## config.mk

```make
export PLATFORM = asap7
export DESIGN_NAME = fir_interp_iq_flat
export DESIGN_NICKNAME = d
export VERILOG_FILES = /design/src/rtl/fir_interp_iq_if.sv /design/src/rtl/fir_interp_iq.sv /design/src/flat_wrapper.sv
export SDC_FILE = /design/constraint.sdc
export NUM_CORES = 2
export LEC_CHECK = 0
export ABC_AREA = 1
export BUFFER_PORTS_ARGS = -buffer_cell BUFx4_ASAP7_75t_R
export CAP_MARGIN = 10
export CORE_UTILIZATION = 40
export CORNER = TC
export CTS_BUF_LIST = BUFx4_ASAP7_75t_R BUFx8_ASAP7_75t_R
export DETAILED_ROUTE_END_ITERATION = 12
export GPL_TIMING_DRIVEN = 0
export PLACE_DENSITY = 0.68
export SETUP_SLACK_MARGIN = 2.0
export SLEW_MARGIN = 20
export SYNTH_ARGS = -nofsm -noshare
export SYNTH_HDL_FRONTEND = slang
export SYNTH_SLANG_ARGS = --single-unit
```

## constraint.sdc

```tcl
# times in ps, capacitances in fF
create_clock -name adc_clk -period 3360 [get_ports adc_clk]
set_clock_uncertainty 20 [all_clocks]
set_input_delay 168 -clock adc_clk [delete_from_list [all_inputs] [get_ports adc_clk]]
set_output_delay 168 -clock adc_clk [all_outputs]
set_load 2 [all_outputs]
```

## src/rtl/fir_interp_iq_if.sv

```systemverilog
// Sample, coefficient and status bundle of the TX interpolate-by-2 FIR.
// The master side is the sample source/configuration agent; the slave side is the filter.
interface fir_interp_iq_if #(
    parameter int WIDTH = 24,
    parameter int COEFF = 18,
    parameter int NTAPS = 33
);
    localparam int H  = (NTAPS + 1) / 2;
    localparam int CW = $clog2(H);

    logic                    in_strobe;
    logic signed [WIDTH-1:0] in_data_i;
    logic signed [WIDTH-1:0] in_data_q;
    logic                    coef_wr;
    logic [CW-1:0]           coef_addr;
    logic signed [COEFF-1:0] coef_data;
    logic                    out_strobe;
    logic signed [WIDTH-1:0] out_data_i;
    logic signed [WIDTH-1:0] out_data_q;
    logic                    busy;
    logic                    overrun;

    modport master (
        output in_strobe, in_data_i, in_data_q, coef_wr, coef_addr, coef_data,
        input  out_strobe, out_data_i, out_data_q, busy, overrun
    );

    modport slave (
        input  in_strobe, in_data_i, in_data_q, coef_wr, coef_addr, coef_data,
        output out_strobe, out_data_i, out_data_q, busy, overrun
    );
endinterface

```

## src/rtl/fir_interp_iq.sv

```systemverilog
// Interpolate-by-2 symmetric polyphase FIR for I/Q, one shared MAC per rail.
// state | meaning
// IDLE  | waiting for in_strobe; history shifts on accept
// LATCH | clear accumulators, load tap down-counter for phase A
// MAC_A | acc += buf[j]*h[2j], j = H-1 .. 0
// OUT_A | phase-A sample on the outputs, reload counter for phase B
// MAC_B | acc += buf[j]*h[2j+1], j = H-2 .. 0
// OUT_B | phase-B sample on the outputs
module fir_interp_iq #(
    parameter int WIDTH = 24,
    parameter int COEFF = 18,
    parameter int NTAPS = 33
) (
    input logic            adc_clk,
    input logic            reset,
    fir_interp_iq_if.slave bus
);
    localparam int H  = (NTAPS + 1) / 2;
    localparam int CW = $clog2(H);
    localparam int KW = $clog2(NTAPS) + 1;
    localparam int PW = WIDTH + COEFF;
    localparam int AW = WIDTH + COEFF + CW;

    typedef enum logic [2:0] {IDLE, LATCH, MAC_A, OUT_A, MAC_B, OUT_B} state_t;

    state_t                  state_q;
    logic signed [WIDTH-1:0] buf_i_q [H];
    logic signed [WIDTH-1:0] buf_q_q [H];
    logic signed [COEFF-1:0] coef_q  [H];
    logic signed [AW-1:0]    acc_i_q, acc_q_q;
    logic [CW-1:0]           cnt_q;
    logic                    out_strobe_q, busy_q, overrun_q;
    logic signed [WIDTH-1:0] out_i_q, out_q_q;

    logic [KW-1:0]           tap_k, tap_kr, tap_idx;
    logic signed [PW-1:0]    prod_i, prod_q;
    logic signed [AW-1:0]    acc_i_d, acc_q_d, shr_i, shr_q;

    function automatic logic signed [WIDTH-1:0] sat(input logic signed [AW-1:0] v);
        if ((&v[AW-1:WIDTH-1]) || !(|v[AW-1:WIDTH-1]))
            return v[WIDTH-1:0];
        else if (v[AW-1])
            return {1'b1, {(WIDTH-1){1'b0}}};
        else
            return {1'b0, {(WIDTH-1){1'b1}}};
    endfunction

    // Prototype tap k = 2j (+1 in phase B), folded onto the stored half.
    always_comb begin
        tap_k   = {{(KW-CW-1){1'b0}}, cnt_q, state_q == MAC_B};
        tap_kr  = KW'(NTAPS - 1) - tap_k;
        tap_idx = (tap_k <= tap_kr) ? tap_k : tap_kr;
        prod_i  = PW'(buf_i_q[cnt_q]) * PW'(coef_q[tap_idx]);
        prod_q  = PW'(buf_q_q[cnt_q]) * PW'(coef_q[tap_idx]);
        acc_i_d = acc_i_q + {{(AW-PW){prod_i[PW-1]}}, prod_i};
        acc_q_d = acc_q_q + {{(AW-PW){prod_q[PW-1]}}, prod_q};
        shr_i   = acc_i_d >>> (COEFF - 2);
        shr_q   = acc_q_d >>> (COEFF - 2);
    end

    always_ff @(posedge adc_clk) begin
        if (reset) begin
            state_q <= IDLE;
            for (int k = 0; k < H; k++) begin
                buf_i_q[k] <= '0;
                buf_q_q[k] <= '0;
                coef_q[k]  <= '0;
            end
            acc_i_q      <= '0;
            acc_q_q      <= '0;
            cnt_q        <= '0;
            out_strobe_q <= 1'b0;
            busy_q       <= 1'b0;
            overrun_q    <= 1'b0;
            out_i_q      <= '0;
            out_q_q      <= '0;
        end else begin
            out_strobe_q <= 1'b0;
            if (bus.coef_wr && ({1'b0, bus.coef_addr} < (CW+1)'(H)))
                coef_q[bus.coef_addr] <= bus.coef_data;
            if (bus.in_strobe && busy_q)
                overrun_q <= 1'b1;

            case (state_q)
                IDLE: begin
                    if (bus.in_strobe) begin
                        for (int k = H - 1; k > 0; k--) begin
                            buf_i_q[k] <= buf_i_q[k-1];
                            buf_q_q[k] <= buf_q_q[k-1];
                        end
                        buf_i_q[0] <= bus.in_data_i;
                        buf_q_q[0] <= bus.in_data_q;
                        busy_q     <= 1'b1;
                        state_q    <= LATCH;
                    end
                end
                LATCH: begin
                    acc_i_q <= '0;
                    acc_q_q <= '0;
                    cnt_q   <= CW'(H - 1);
                    state_q <= MAC_A;
                end
                MAC_A, MAC_B: begin
                    acc_i_q <= acc_i_d;
                    acc_q_q <= acc_q_d;
                    cnt_q   <= cnt_q - CW'(1);
                    if (cnt_q == '0) begin
                        out_i_q      <= sat(shr_i);
                        out_q_q      <= sat(shr_q);
                        out_strobe_q <= 1'b1;
                        state_q      <= (state_q == MAC_A) ? OUT_A : OUT_B;
                    end
                end
                OUT_A: begin
                    acc_i_q <= '0;
                    acc_q_q <= '0;
                    cnt_q   <= CW'(H - 2);
                    state_q <= MAC_B;
                end
                OUT_B: begin
                    busy_q  <= 1'b0;
                    state_q <= IDLE;
                end
                default: state_q <= IDLE;
            endcase
        end
    end

    assign bus.out_strobe = out_strobe_q;
    assign bus.out_data_i = out_i_q;
    assign bus.out_data_q = out_q_q;
    assign bus.busy       = busy_q;
    assign bus.overrun    = overrun_q;
endmodule

```

## src/flat_wrapper.sv

```systemverilog
// flat-port wrapper written by rule: the top's interface ports become plain ports
module fir_interp_iq_flat 
#(
    parameter int WIDTH = 24,
    parameter int COEFF = 18,
    parameter int NTAPS = 33
)
  (adc_clk, reset, bus_in_strobe, bus_in_data_i, bus_in_data_q, bus_coef_wr, bus_coef_addr, bus_coef_data, bus_out_strobe, bus_out_data_i, bus_out_data_q, bus_busy, bus_overrun);
  fir_interp_iq_if #(.WIDTH(WIDTH), .COEFF(COEFF), .NTAPS(NTAPS)) bus_i ();
  input logic adc_clk;
  input logic reset;
  input wire logic [$bits(bus_i.in_strobe)-1:0] bus_in_strobe;
  input wire logic [$bits(bus_i.in_data_i)-1:0] bus_in_data_i;
  input wire logic [$bits(bus_i.in_data_q)-1:0] bus_in_data_q;
  input wire logic [$bits(bus_i.coef_wr)-1:0] bus_coef_wr;
  input wire logic [$bits(bus_i.coef_addr)-1:0] bus_coef_addr;
  input wire logic [$bits(bus_i.coef_data)-1:0] bus_coef_data;
  output wire logic [$bits(bus_i.out_strobe)-1:0] bus_out_strobe;
  output wire logic [$bits(bus_i.out_data_i)-1:0] bus_out_data_i;
  output wire logic [$bits(bus_i.out_data_q)-1:0] bus_out_data_q;
  output wire logic [$bits(bus_i.busy)-1:0] bus_busy;
  output wire logic [$bits(bus_i.overrun)-1:0] bus_overrun;
  assign bus_i.in_strobe = bus_in_strobe;
  assign bus_i.in_data_i = bus_in_data_i;
  assign bus_i.in_data_q = bus_in_data_q;
  assign bus_i.coef_wr = bus_coef_wr;
  assign bus_i.coef_addr = bus_coef_addr;
  assign bus_i.coef_data = bus_coef_data;
  assign bus_out_strobe = bus_i.out_strobe;
  assign bus_out_data_i = bus_i.out_data_i;
  assign bus_out_data_q = bus_i.out_data_q;
  assign bus_busy = bus_i.busy;
  assign bus_overrun = bus_i.overrun;
  fir_interp_iq #(.WIDTH(WIDTH), .COEFF(COEFF), .NTAPS(NTAPS)) u_core (.adc_clk(adc_clk), .reset(reset), .bus(bus_i));
endmodule
```

---- Word level (Yosys, flattened, before mapping) ----
Memory sizes are Yosys's and may differ from the RTL's. A register that Yosys moved wholly into a read port is not among the register bits.
Index checks and enable logic that the tools add are counted.
operators by class
  shift-type cells ........................ 0
  equality and inequality tests ........... 7
  add/subtract/negate cells ............... 4
  bitwise gates (word level) .............. 35
  order comparisons ....................... 2
  div/mod/pow operators ................... 0
  reduce and logical (&&, ||, !) cells .... 22
  multiplexer cells ....................... 65
  $mul .................................... 2
operators with widths
  cell                                                                 count
  24-bit two-way mux                                                   38
  47-bit case mux with 2 select lines                                  2
  47-bit adder                                                         2
  24-bit by 18-bit multiplier with 42-bit output                       2
  1-bit bitwise OR                                                     34
  5-bit two-way mux                                                    6
  18-bit two-way mux                                                   1
  18-bit OR reduction                                                  1
  8-bit AND reduction                                                  2
  8-bit OR reduction                                                   2
  5-bit case mux with 3 select lines                                   1
  1-bit two-way mux                                                    12
  3-bit case mux with 4 select lines                                   1
  3-bit two-way mux                                                    3
  6-bit by 7-bit less-or-equal comparator with 1-bit output            1
  6-bit by 6-bit subtractor with 7-bit output (first input constant)   1
  3-bit by 2-bit == test with 1-bit output (second input constant)     2
  3-bit == test (second input constant)                                2
  2-bit AND reduction                                                  3
  2-bit OR reduction                                                   3
  5-bit zero test                                                      1
  5-bit < comparator (second input constant)                           1
  5-bit by 1-bit subtractor with 5-bit output (second input constant)  1
  2-bit nonzero test                                                   2
  10 further kinds                                                     13
word-level totals
  register bits ........................... 153
  bits of input ports ..................... 75
  bits in latches ......................... 0
  output and inout port bits .............. 51
  memory bits (writable) .................. 1122
  ROM bits ................................ 0
  word-level logic and storage cells ...... 149
  memories kept ........................... 3
memory list
  memory          depth  width  rd ports  clocked after Yosys merged registers in  wr ports  RTL line             RTL
  u_core.buf_i_q  17     24     17        1                                        17        fir_interp_iq.sv:27  logic signed [WIDTH-1:0] buf_i_q [H];
  u_core.buf_q_q  17     24     17        1                                        17        fir_interp_iq.sv:28  logic signed [WIDTH-1:0] buf_q_q [H];
  u_core.coef_q   17     18     1         0                                        17        fir_interp_iq.sv:29  logic signed [COEFF-1:0] coef_q [H];

---- Longest topological paths before layout ----
An unclocked memory read counts as a cell.
  depth in word-level cells ............... 11
  depth in mapped cells ................... 69
  mapped depth without buffers ............ 63

---- Worst setup path after synthesis ----
Ideal clock, no wire load.
  kind .................................... register to register
  from .................................... reg (tool-made name)
  to ...................................... reg u_core.out_q_q[0] (netlist: u_core.bus.out_data_q[0])
  data required time ...................... 3319.4 ps
  buffers on the path ..................... 12
  period minus slack after synthesis ...... 1756.3 ps
  cell stages (with the launch flop) ...... 62
  path slack .............................. 1603.7 ps
  setup time .............................. 20.6 ps
  arrival time ............................ 1715.7 ps
  cells stage by stage .................... DFFHQNx1 > BUFx2 > INVx1 > BUFx2 > BUFx2 > BUFx2 > BUFx2 > BUFx2 > BUFx2 > BUFx2 > BUFx2 > BUFx2 > AO21x1 > AO32x1 > OA21x2 > OA22x2 > BUFx2 > NOR2x1 > (+26 left out) > NAND3x1 > NAND3x1 > NAND2x1 > XOR2x2 > NOR2x1 > NAND3x1 > INVx1 > NAND2x1 > NOR2x1 > NOR2x1 > AOI21x1 > NOR2x1 > NAND2x1 > NOR2x1 > AND2x4 > BUFx3 > OAI21x1 > AOI21x1
RTL lines
  item                    RTL line              RTL
  end signal: assignment  fir_interp_iq.sv:109  out_q_q <= sat(shr_q);
  end: declaration        fir_interp_iq.sv:33   logic signed [WIDTH-1:0] out_i_q, out_q_q;

==> impl_metrics.csv <==
group,metric,value,unit
setup_path,slowest_stage,"FAx1",
floorplan,io_pins,126,
cells_and_area,drive_gt1_share,22.3,%
global_route,grt_pass1_vias,90200,
min_path,hold_start,"u_core.buf_q_q[7][15]",
floorplan,die_x,60.4,um
cts,cts_tree,"done",
synth,synth_top_area_share,27.3,%
routing,drc,0,
cells_and_area,final_cell_mix,"INVx1, AO21x1, DFFHQNx1",
cts,htreeDepth,4,
setup_path,r2r_slack,1179,ps
global_route,grt_start_max_net_pins,17,
synth,synth_cells,11800,
place,io_buffers,125,
place,hpwl,32.7,mm
cts,clockBufferDepth,4,
setup_path,crit_type,"register to register",
sta,rsz0062_at_grt,"no",
setup_path,r2r-end,"u_core.bus.out_data_q[15]",
place,post_dp_cell_area,0.00140,mm2
setup_path,endpoint_kind,"register",
synth,synthXorXnorAreaFrac,5.45,%
synth,ys_warn_count,32,
synth,synth_seq_cells,1280,
synth,synth_adder_area_share,12.0,%
floorplan,die_h,60.4,um
global_route,gr-usage-all-layers,13.2,%
floorplan,die_area,0.00365,mm2
routing,routed_wl,41.5,mm
status,status,"finished clean",
sta,maxSlewViolCount,0,
min_path,min_path_cells,2,
run,drv_cap,0,
synth,synth.area.top_cells,"DFFHQNx1, FAx1, INVx1",
cts,root_buffer,"BUFx8",
sta,period_needed,2181,ps
sta,min_period_over_period,64.9,%
routing,vias_per_cell,8.24,
synth,avgSynthCellArea,0.116,um2
cts,insertion_delay,135,ps
cells_and_area,fin_area,0.00144,mm2
global_route,overflow,0,
cts,clock-sinks,1280,
global_route,grt_pass1_wl,58.3,mm
cells_and_area,stdcell_count,12800,
routing,drtIter0Drc,2551,
cts,cts.clk_slew.worst_paths,16,ps
setup_path,worst_path_most_repeated_cell,"BUFx2",
cells_and_area,num-fill-cells,17100,
setup_path,required,3446,ps
routing,dr_total_vias,106000,
routing,wl_per_cell,3.23,um
sta,tightest_slew,167,ps
sta,finalHoldViolCount,0,
cells_and_area,final_nets,12900,
synth,synth_simple_gate_area_share,14.4,%
setup_path,critPathMaxFanout,10,
setup_path,slowest_delay,104,ps
setup_path,arrival,2266,ps
sta,fmax,459,MHz
synth,syn_area,0.00137,mm2
floorplan,rows,216,
cells_and_area,diodes,0,
sta,setup_viol,0,
cells_and_area,final_common_cell,"INVx1",
synth,synth_largest_area_cell,"DFFHQNx1",
synth,post_synth_num_cell_types,40,
floorplan,core-area,0.00340,mm2
synth,synth_comb_area_leader,"compound AO/OA/AOI/OAI gates",
place,place.gp.congestion,0.663,
cts,cts_resized,0,
synth,syn_nets,12600,
min_path,hold_path.class,"register to register",
routing,firstDrtPassIters,5,
cts,cts_setup_buffers,0,
sta,timing.slew.headroom,47.8,%
place,placed_cells,12500,
min_path,hold_path_end,"u_core.buf_q_q[8][15]",
setup_path,rr_worst_depth,60,
floorplan,initial_utilization,40.1,%
synth,synth_compound_area_share,28.0,%
setup_path,crit_path_start_kind,"register",
cells_and_area,area_growth_syn_to_layout,5.45,%
cts,cts-buffers-inserted,162,
routing,ant_nets,0,
cts,holdBufCountCts,0,
synth,yosysSeqAreaShare,27.3,%
sta,tns,0,ps
==> layout make-up <==
type	instances	area [um2]	area share, %
flip-flops and latches	1280	373	25.9
multi-input cells	6964	816	56.7
plain buffers	720	53.3	3.70
clock inverters	26	2.76	0.191
repair buffers	125	12.8	0.886
well taps	650	19.0	1.32
clock buffers	255	40.0	2.78
inverters	2806	123	8.53
==> per-layer routing <==
layer,wire length [um],vias to the layer above,global-route usage [%]
M1,-,36400,-
M2,13300,59300,29.7
M3,19700,9028,26.5
M4,7090,918,5.54
M5,1300,58,2.61
M6,71,5,0.0984
M7,21,-,0.0464
==> stage by stage <==
stage               hold WS [ps]  util (%)  setup slack (ps)
finish                      34.5      42.3              1179
global route                25.8      42.3              1127
CTS                         22.0      42.3              1219
detailed placement          43.0      41.1              1221
global placement            42.3      41.1              1231
floorplan                   41.4         -              1604
==> how the worst max path moves through the flow <==
stage                                endpoint  slack [ps]  depth (start not counted)
finish              u_core.bus.out_data_q[15]        1179                         60
global route        u_core.bus.out_data_q[17]        1127                         61
CTS                 u_core.bus.out_data_q[15]        1219                         61
detailed placement  u_core.bus.out_data_q[14]        1221                         61
global placement    u_core.bus.out_data_q[14]        1231                         61
floorplan            u_core.bus.out_data_q[0]        1604                         61
==> worst max-delay path: cells and delay by family (launching register included) <==
kind	cells	cell delay, ps
fa+ha+maj	4	276
simple gates	21	581
buf+inv	19	730
compound gates	12	272
flops	1	48
xor+xnor	4	182
==> flip-flops by register name, indices dropped and copies added (netlist names), named ones only <==
| name | cells |
|---|---|
| u_core.bus.out_data_q | 24 |
| u_core.buf_q_q | 408 |
| u_core.coef_q | 306 |
| u_core.state_q | 3 |
| u_core.buf_i_q | 408 |
| u_core.bus.out_strobe | 1 |
| u_core.acc_i_q | 47 |
| u_core.acc_q_q | 47 |
| u_core.bus.out_data_i | 24 |
| u_core.bus.overrun | 1 |
| u_core.cnt_q | 5 |
| u_core.bus.busy | 1 |
==> cells in the mapped netlist (all sizes together) <==
master / n
AO221: 12
AND4: 2
OAI22: 6
OA211: 30
AO21: 1337
AND2: 692
MAJ: 25
OA21: 296
NOR2: 767
BUF: 720
DFFHQN: 1280
AO32: 343
INV: 2806
OR2: 11
NOR3: 33
NAND3: 36
XNOR2: 62
OR3: 31
AND3: 154
AOI211: 4
AOI221: 3
AOI21: 329
OAI21: 274
AO22: 843
OA22: 40
OR4: 2
FA: 785
AOI22: 7
XOR2: 402
NAND2: 438
==> cells by family after synthesis <==
group,count (synthesis)
AO/OA/AOI/OAI,3524
XOR/XNOR,464
AND/OR/NAND/NOR,2166
adder cells (fa/ha/maj),810
buffers and inverters,3526
flip-flops,1280
Power is not shown: default switching activity piles up to over one toggle a cycle in this logic, so the estimate is an artifact.
